**src/rtl/fetch_pkg.sv**
```systemverilog
// Shared types for the fetch queue: the payload record and its field widths.
package fetch_pkg;

  localparam int BTB_WAY_WIDTH   = 2;
  localparam int FQ_PC_WIDTH     = 64;
  localparam int FQ_TARGET_WIDTH = 64;
  localparam int FQ_INSTR_WIDTH  = 32;

  // One fetched instruction plus its prediction metadata, as handed to decode.
  // Field widths are the widest the queue supports; narrower instances
  // zero-extend on the way in and truncate on the way out.
  typedef struct packed {
    logic                       branch_pred_taken;
    logic [BTB_WAY_WIDTH-1:0]   btb_way;
    logic [FQ_TARGET_WIDTH-1:0] pc_target_pred;
    logic [FQ_INSTR_WIDTH-1:0]  instr;
    logic [FQ_PC_WIDTH-1:0]     pc;
    logic [FQ_PC_WIDTH-1:0]     pc_plus4;
  } fetch_entry_t;

endpackage

```
**src/rtl/fq_ptr.sv**
```systemverilog
// Wrapping index into a power-of-two ring buffer, with increment and clear.
module fq_ptr #(
  parameter int DEPTH = 4
) (
  input  logic                     i_clk,
  input  logic                     i_arst_n,
  input  logic                     i_clr,
  input  logic                     i_inc,
  output logic [$clog2(DEPTH)-1:0] o_ptr
);

  localparam int PW = $clog2(DEPTH);

  logic [PW-1:0] ptr_q;
  logic [PW-1:0] ptr_d;

  // Clear wins over increment; the last slot wraps back to zero.
  always_comb begin
    ptr_d = ptr_q;
    if (i_clr) begin
      ptr_d = '0;
    end else if (i_inc) begin
      ptr_d = (ptr_q == PW'(DEPTH - 1)) ? '0 : ptr_q + 1'b1;
    end
  end

  // Pointer register, cleared asynchronously by reset.
  always_ff @(posedge i_clk or negedge i_arst_n) begin
    if (!i_arst_n) begin
      ptr_q <= '0;
    end else begin
      ptr_q <= ptr_d;
    end
  end

  assign o_ptr = ptr_q;

endmodule

```
**src/rtl/fetch_queue.sv**
```systemverilog
// Fetch-to-decode FIFO: DEPTH entries of fetch payload, no same-cycle bypass,
// flush discards everything, payload outputs read zero when empty.
module fetch_queue
  import fetch_pkg::*;
#(
  parameter int DATA_WIDTH  = 64,
  parameter int ADDR_WIDTH  = 64,
  parameter int INSTR_WIDTH = 32,
  parameter int DEPTH       = 4
) (
  input  logic                      i_clk,
  input  logic                      i_arst_n,
  input  logic                      i_flush,
  input  logic                      i_valid,
  output logic                      o_ready,
  input  logic                      i_branch_pred_taken,
  input  logic [BTB_WAY_WIDTH-1:0]  i_btb_way,
  input  logic [ADDR_WIDTH-1:0]     i_pc_target_pred,
  input  logic [INSTR_WIDTH-1:0]    i_instr,
  input  logic [DATA_WIDTH-1:0]     i_pc,
  input  logic [DATA_WIDTH-1:0]     i_pc_plus4,
  output logic                      o_valid,
  input  logic                      i_ready,
  output logic                      o_branch_pred_taken,
  output logic [BTB_WAY_WIDTH-1:0]  o_btb_way,
  output logic [ADDR_WIDTH-1:0]     o_pc_target_pred,
  output logic [INSTR_WIDTH-1:0]    o_instr,
  output logic [DATA_WIDTH-1:0]     o_pc,
  output logic [DATA_WIDTH-1:0]     o_pc_plus4,
  output logic [$clog2(DEPTH):0]    o_count
);

  localparam int PW = $clog2(DEPTH);
  localparam int CW = $clog2(DEPTH) + 1;

  fetch_entry_t  mem_q [DEPTH];
  fetch_entry_t  wrEntry;
  fetch_entry_t  headEntry;
  logic [PW-1:0] wrPtr;
  logic [PW-1:0] rdPtr;
  logic [CW-1:0] count_q;
  logic [CW-1:0] count_d;
  logic          doPush;
  logic          doPop;

  // Status comes only from the occupancy register, so ready never depends
  // combinationally on the decode side.
  assign o_valid = (count_q != '0);
  assign o_ready = (count_q != CW'(DEPTH));

  assign doPush = i_valid & o_ready & ~i_flush;
  assign doPop  = o_valid & i_ready & ~i_flush;

  fq_ptr #(.DEPTH(DEPTH)) uWrPtr (
    .i_clk    (i_clk),
    .i_arst_n (i_arst_n),
    .i_clr    (i_flush),
    .i_inc    (doPush),
    .o_ptr    (wrPtr)
  );

  fq_ptr #(.DEPTH(DEPTH)) uRdPtr (
    .i_clk    (i_clk),
    .i_arst_n (i_arst_n),
    .i_clr    (i_flush),
    .i_inc    (doPop),
    .o_ptr    (rdPtr)
  );

  // Pack the incoming payload into the stored record.
  always_comb begin
    wrEntry                   = '0;
    wrEntry.branch_pred_taken = i_branch_pred_taken;
    wrEntry.btb_way           = i_btb_way;
    wrEntry.pc_target_pred    = FQ_TARGET_WIDTH'(i_pc_target_pred);
    wrEntry.instr             = FQ_INSTR_WIDTH'(i_instr);
    wrEntry.pc                = FQ_PC_WIDTH'(i_pc);
    wrEntry.pc_plus4          = FQ_PC_WIDTH'(i_pc_plus4);
  end

  // Occupancy: flush empties, push-only grows, pop-only shrinks, both holds.
  always_comb begin
    count_d = count_q;
    if (i_flush) begin
      count_d = '0;
    end else begin
      case ({doPush, doPop})
        2'b10:   count_d = count_q + CW'(1);
        2'b01:   count_d = count_q - CW'(1);
        default: count_d = count_q;
      endcase
    end
  end

  // Occupancy register; reset empties the queue without waiting for a clock.
  always_ff @(posedge i_clk or negedge i_arst_n) begin
    if (!i_arst_n) begin
      count_q <= '0;
    end else begin
      count_q <= count_d;
    end
  end

  // Payload storage; contents are don't-care until written, so no reset.
  always_ff @(posedge i_clk) begin
    if (doPush) begin
      mem_q[wrPtr] <= wrEntry;
    end
  end

  // Head is read straight from storage and forced to a zero bubble when empty.
  always_comb begin
    headEntry = '0;
    if (o_valid) begin
      headEntry = mem_q[rdPtr];
    end
  end

  assign o_branch_pred_taken = headEntry.branch_pred_taken;
  assign o_btb_way           = headEntry.btb_way;
  assign o_pc_target_pred    = ADDR_WIDTH'(headEntry.pc_target_pred);
  assign o_instr             = INSTR_WIDTH'(headEntry.instr);
  assign o_pc                = DATA_WIDTH'(headEntry.pc);
  assign o_pc_plus4          = DATA_WIDTH'(headEntry.pc_plus4);
  assign o_count             = count_q;

endmodule
```
**config.mk**
```make
export PLATFORM = asap7
export DESIGN_NAME = fetch_queue
export DESIGN_NICKNAME = d
export VERILOG_FILES = /design/src/rtl/fetch_pkg.sv /design/src/rtl/fq_ptr.sv /design/src/rtl/fetch_queue.sv
export SDC_FILE = /design/constraint.sdc
export NUM_CORES = 1
export LEC_CHECK = 0
export BUFFER_PORTS_ARGS = -buffer_cell BUFx2_ASAP7_75t_R
export CORE_UTILIZATION = 40
export CORNER = TC
export DETAILED_ROUTE_END_ITERATION = 8
export GPL_ROUTABILITY_DRIVEN = 0
export SYNTH_ARGS = -nofsm -noshare
export SYNTH_HDL_FRONTEND = slang
export SYNTH_HIERARCHICAL = 1
export SYNTH_MINIMUM_KEEP_SIZE = 0
export SYNTH_SLANG_ARGS = --single-unit
```
**constraint.sdc**
```tcl
# times in ps, capacitances in fF
create_clock -name i_clk -period 330 [get_ports i_clk]
set_input_delay 49.5 -clock i_clk [delete_from_list [all_inputs] [get_ports i_clk]]
set_output_delay 49.5 -clock i_clk [all_outputs]
set_load 3 [all_outputs]
```
==> results of run 1 <==
synthesized netlist by cell type, types with 2 or more instances:
library cell,number
AND2x2,3
AND3x1,7
AO21x1,811
AO21x2,100
AOI21x1,910
BUFx2,426
BUFx3,38
BUFx4f,2
BUFx6f,13
DFFASRHQNx1,7
DFFHQNx1,908
INVx1,466
INVx2,4
NAND2x1,457
NOR2x1,4
OA211x2,457
OA21x2,228
OR2x2,2
OR3x1,6
TIEHIx1,3
XOR2x2,3
tightest hold or removal path, stage by stage:
cell and delay (ps):
BUFx2 15, BUFx2 19, BUFx2 23, AO21x2 25
layer usage:
layer  vias up  wire length, um  track usage (%)
M5           0              407             1.81
M1       19100                -                -
M3        2837             8460             23.7
M7           -                0                0
M6           0                0                0
M4         370             1710             2.31
M2       28000             6790             28.1
cells by family after synthesis:
family	Yosys count	share of synthesized area, %
compound gates	2508	41.8
buf+inv	949	9.05
flops	915	42.4
simple gates	480	6.65
xor+xnor	3	0.0762
other cells	3	0.0208
through the flow:
| step | hold slack (ps) | worst slack (ps) | cells | TNS, ps |
|---|---|---|---|---|
| CTS | 0.617 | -108 | 6490 | -22818 |
| detailed placement | 50.2 | -34.2 | 5453 | -1883 |
| floorplan | 28.3 | 19.4 | 4862 | 0 |
| finish | 8.78 | -104 | 6505 | -22228 |
| global placement | 50.4 | -32.0 | 5453 | -1706 |
| global route | 1.36 | -124 | 6505 | -28869 |
power groups by stage:
stage / registers [mW] / logic, mW / clock network, mW
global route: 5.66 / 3.25 / 2.73
finish: 5.60 / 3.08 / 2.61
CTS: 5.61 / 3.06 / 2.63
detailed placement: 5.72 / 2.64 / 0
floorplan: 5.66 / 2.21 / 0
global placement: 5.71 / 2.62 / 0
state kept, by name (all words and copies together), names as in the netlist:
signal	count
uWrPtr/o_ptr	2
o_count	3
uRdPtr/o_ptr	2
mem_q	908
worst max path at each step:
| stage | depth (start not counted) | start | slack, ps | to |
|---|---|---|---|---|
| global route | 8 | uRdPtr/o_ptr[1]$_DFFE_PN0P_ | -124 | o_pc_target_pred[35] |
| detailed placement | 6 | uRdPtr/o_ptr[0]$_DFFE_PN0P_ | -34 | o_pc[8] |
| global placement | 6 | uRdPtr/o_ptr[0]$_DFFE_PN0P_ | -32 | o_pc[8] |
| CTS | 8 | uRdPtr/o_ptr[1]$_DFFE_PN0P_ | -108 | o_pc[50] |
| finish | 8 | uRdPtr/o_ptr[1]$_DFFE_PN0P_ | -104 | o_pc_plus4[1] |
| floorplan | 7 | uRdPtr/o_ptr[1]$_DFFE_PN0P_ | 19 | o_btb_way[0] |
repair_timing:
item                                   CTS  global route
setup endpoints to repair              228           499
resized for setup                      229           122
endpoints found under the hold margin  921             0
gates cloned                            31            14
pin swaps                               38            13
setup buffers                            8             4
hold buffers                           906             0
cell type report:
cell class | instances | share of cell area [%]
Multi-Input combinational cell | 2991 | 39.4
Tie cell | 7 | 0.0392
Timing Repair Buffer | 1662 | 19.2
Clock inverter | 14 | 0.204
Sequential cell | 915 | 34.3
Inverter | 470 | 2.68
Timing Repair inverter | 2 | 0.0336
Tap cell | 366 | 1.37
Clock buffer | 78 | 2.78
==> impl_metrics.json, run 1 <==
{
  "fin_nets": 6333,
  "die_area_sq_um": 1740,
  "clock.fmax_ghz": 2.30,
  "final_util_pct": 49.9,
  "clock_skew_ps": 10.9,
  "pwr-share-comb_pct": 27.3,
  "finalPower_mw": 11.3,
  "timing.final.crit_share_pct": 132,
  "worstSkewPairLatency_ps": 106,
  "grt_pass1_vias": 45000,
  "critical_path.slowest_cell": "DFFASRHQNx1",
  "ant_nets": 0,
  "layout_min_cycle_time_ps": 434,
  "layout-drive-gt1-share_pct": 41.8,
  "die_h_um": 41.7,
  "synth_top_cell_area_share_pct": 41.9,
  "holdPathEnd": "mem_q[0][145]$_DFFE_PP_",
  "drt-initial-drc-count": 1126,
  "ys_seq_area_share_pct": 42.4,
  "drv_cap": 0,
  "vdd_drop_max_uv": 7860,
  "arrival_ps": 385,
  "track_usage_pct": 11.5,
  "grt_overflow": 0,
  "clk_pin_slew_worst_paths_ps": 20,
  "grt_max_degree": 81,
  "layout_commonest_cell": "BUFx2",
  "cts_made_buffers": 52,
  "synthFlopType": "DFFHQNx1",
  "via_per_inst": 7.73,
  "dp_hpwl_um": 10500,
  "crit_buf_inv": 5,
  "synth_area_leader_cell": "DFFHQNx1",
  "status": "finished with violations",
  "path_max_fanout": 24,
  "first_pass_iters": 4,
  "critPathCaptureType": "primary output",
  "critical_path.top_delay_family": "buffers and inverters",
  "clock_sinks": 915,
  "postLayoutSetupSlackWorst_ps": -104,
  "power.internal_mw": 8.04,
  "ys_types": 24,
  "grt_pass1_wl_um": 25700,
  "fin_area_sq_um": 780,
  "swShare_pct": 28.8,
  "placed_area_sq_um": 670,
  "post-route-drc-count": 0,
  "cts_tree": "built",
  "port_buffers": 463,
  "fill_cells": 7788,
  "layout_common_cells": "1272 x BUFx2, 910 x AOI21x1, 908 x DFFHQNx1, 811 x AO21x1, 465 x INVx1",
  "synth.avg_cell_area_sq_um": 0.130,
  "ys_async_sr_fraction_pct": 0.765,
  "required_ps": 281,
  "synth_area_sq_um": 631,
  "io_pins": 464,
  "violations": "setup timing",
  "power_frac_seq_pct": 49.6,
  "synth.area.top_cells": "DFFHQNx1 42%, AOI21x1 17%, AO21x1 11%",
  "cts_root_buffer": "BUFx8",
  "rr_endpoint": "mem_q[2][45]$_DFFE_PP_",
  "path_class": "flop to primary output",
  "max-slew-margin-rel_pct": 34.8,
  "floorplan.core_area_sq_um": 1560,
  "cts_buffer_depth": 3,
  "powerDensity_nw_per_um2": 14500,
  "die_w_um": 41.7,
  "area_delta_synth_final_pct": 23.6,
  "tightestPinTransition_ps": 209,
  "path_cells": "BUFx3, INVx8, BUFx12f, BUFx10, NAND2x1, OA211x2, OA21x2, BUFx2",
  "leakage_nw": 747,
  "power_switching_mw": 3.25,
  "vias": 50300,
  "regArea_sq_um": 267,
  "multiInputGateArea_sq_um": 307,
  "r2r_cells": 7,
  "placementRows": 146,
  "slowest_delay_ps": 62,
  "min_path_cells": 4,
  "r2r_start": "o_count[0]$_DFFE_PN0P_",
  "min_from": "i_instr[17]",
  "netlist_instances": 4858,
  "drt-total-wl_um": 17400,
  "hold_violations": 0,
  "initial_core_util_pct": 40.4,
  "r2r_setup_slack_ps": -25,
  "min-delay-path-class": "input port to flop",
  "n_antenna_cell": 0,
  "rsz0062_at_grt": "yes",
  "slew_viol_final": 0,
  "startpoint_type": "flop",
  "yosys_register_bits": 915,
  "wire_per_inst_um": 2.67,
  "setup_viol": 357,
  "clkPwrFrac_pct": 23.1,
  "ys_warn_count": 34,
  "htreeDepth": 2
}
Power figures use the tool's default switching activity.
==> run 2, diff against run 1 <==
--- a/config.mk
+++ b/config.mk
@@ -10,6 +10,7 @@
 export CORNER = TC
 export DETAILED_ROUTE_END_ITERATION = 8
 export GPL_ROUTABILITY_DRIVEN = 0
+export RECOVER_POWER = 50
 export SYNTH_ARGS = -nofsm -noshare
 export SYNTH_HDL_FRONTEND = slang
 export SYNTH_HIERARCHICAL = 1
==> run 2 against run 1 <==
Compared with the run above: the run still ends with setup timing unresolved; setup slack better by 0.32 ps; sequential share of layout area hardly changed; non-clock buffer count unchanged; via count rose by 0.18%; combinational power is essentially flat; clock power about the same; maximum frequency about the same; first-iteration DRC count up 2.1%; hold slack worse by 1.2 ps; critical path depth did not move; sequential cell count unchanged; count of clock-buffer cells in the layout stayed put.
==> impl_metrics.json, run 2 (synthesis results as in run 1) <==
{
  "grt_pass1_wl_um": 25700,
  "wl_m3_um": 8460,
  "regArea_sq_um": 267,
  "required_ps": 281,
  "violations": "setup timing",
  "status": "finished with violations",
  "drv_cap": 0,
  "clock_sinks": 915,
  "multiInputGateArea_sq_um": 307,
  "port_buffers": 463,
  "clk_pin_slew_worst_paths_ps": 20,
  "cts_root_buffer": "BUFx8",
  "vdd_drop_max_uv": 7850,
  "powerDensity_nw_per_um2": 14500,
  "initial_core_util_pct": 40.4,
  "timing.final.crit_share_pct": 131,
  "cts_tree": "built",
  "r2r_start": "o_count[1]$_DFFE_PN0P_",
  "first_pass_iters": 4,
  "rsz0062_at_grt": "yes",
  "placed_area_sq_um": 670,
  "startpoint_type": "flop",
  "drt-total-wl_um": 17400,
  "wl_m4_um": 1700,
  "fill_cells": 7793,
  "largest_register": "mem_q",
  "clock.fmax_ghz": 2.31,
  "ant_nets": 0,
  "grt_overflow": 0,
  "die_area_sq_um": 1740,
  "critPathCaptureType": "primary output",
  "setup_viol": 943,
  "vias": 50400,
  "startpoint": "uRdPtr/o_ptr[1]$_DFFE_PN0P_",
  "min-delay-path-class": "input port to flop",
  "fin_area_sq_um": 780,
  "worstSkewPairLatency_ps": 106,
  "arrival_ps": 384,
  "layout_common_cells": "1275 x BUFx2, 910 x AOI21x1, 908 x DFFHQNx1, 811 x AO21x1, 465 x INVx1",
  "path_class": "flop to primary output",
  "die_w_um": 41.7,
  "clock_skew_ps": 11.0,
  "via_per_inst": 7.75,
  "dp_hpwl_um": 10500,
  "min_from": "i_instr[17]",
  "io_pins": 464,
  "grt_max_degree": 81,
  "layout_min_cycle_time_ps": 434,
  "tightestPinTransition_ps": 226,
  "cts_buffer_depth": 3,
  "wirelength_m2_um": 6800,
  "die_h_um": 41.7,
  "largest_register_ffs": 908,
  "fin_nets": 6333,
  "layout_commonest_cell": "BUFx2",
  "hold_slack_ps": 7.53,
  "max-slew-margin-rel_pct": 29.2,
  "postLayoutSetupSlackWorst_ps": -104,
  "path_max_fanout": 32,
  "hold_violations": 0,
  "drt-initial-drc-count": 1150,
  "slew_viol_final": 0,
  "wire_per_inst_um": 2.67,
  "placementRows": 146,
  "grt_pass1_vias": 45000,
  "dp_slack_ps": -34.2,
  "finalPower_mw": 11.3,
  "htreeDepth": 2,
  "post-route-drc-count": 0,
  "leakage_nw": 746,
  "n_antenna_cell": 0,
  "cts_made_buffers": 52,
  "floorplan.core_area_sq_um": 1560,
  "track_usage_pct": 11.5,
  "area_delta_synth_final_pct": 23.5,
  "layout-drive-gt1-share_pct": 41.8
}
## run 2: cell count changes in the layout (fill, tap and decap cells not counted)
cell and delta:
BUFx6f -3, BUFx2 +3, BUFx3 +1, BUFx24 -1
## run 2: critical path, cell delays in order, from the launching register on
cell and delay (ps):
DFFASRHQNx1 61, BUFx3 29, INVx8 14, BUFx6f 30
BUFx12f 25, NAND2x1 12, OA211x2 37, OA21x2 26
BUFx2 25
## run 2: layout make-up
cell class | count | share of cell area (%)
Timing Repair Buffer | 1662 | 19.2
Clock inverter | 14 | 0.204
Tie cell | 7 | 0.0393
Inverter | 470 | 2.68
Tap cell | 366 | 1.37
Multi-Input combinational cell | 2991 | 39.4
Timing Repair inverter | 2 | 0.0337
Clock buffer | 78 | 2.79
Sequential cell | 915 | 34.3
## run 2: power breakdown
part / switching, mW / internal [mW]
combinational: 1.30 / 1.78
clock: 1.20 / 1.41
sequential: 0.748 / 4.86
## run 2: worst paths after layout
kind	depth (start not counted)	end	slack (ps)
setup reg to reg	7	mem_q[3][79]$_DFFE_PP_	-85
hold reg to reg	2	mem_q[1][210]$_DFFE_PP_	67
setup / recovery	8	o_pc[50]	-104
max in group asynchronous	6	uRdPtr/o_ptr[1]$_DFFE_PN0P_	286
hold / removal	4	mem_q[0][145]$_DFFE_PP_	8
min in group asynchronous	6	o_count[2]$_DFFE_PN0P_	20
## run 2: layer usage
layer	track usage, %	vias to the layer above	share of wire, %
M3	23.7	2845	49
M1	-	19100	-
M4	2.31	370	9.8
M7	0	-	0
M2	28.1	28000	39
M5	1.81	0	2.3
M6	0	0	0
## run 2: per-stage QoR
stage	setup TNS, ps	utilization (%)	instances
2_1_floorplan	0	-	4862
3_3_place_gp	-1706	42.8	5453
3_5_place_dp	-1883	42.8	5453
4_1_cts	-22818	49.4	6490
5_1_grt	-59399	49.8	6505
6_report	-43770	49.8	6505
## run 2: repair_timing
item                                    in CTS  in global routing
setup buffers                                8                  4
cloned                                      31                 14
hold buffers                               906                  0
endpoints found under the hold margin      921                  0
gates resized for setup                    229                122
endpoints found under the setup margin     228                499
pin swaps                                   38                 13
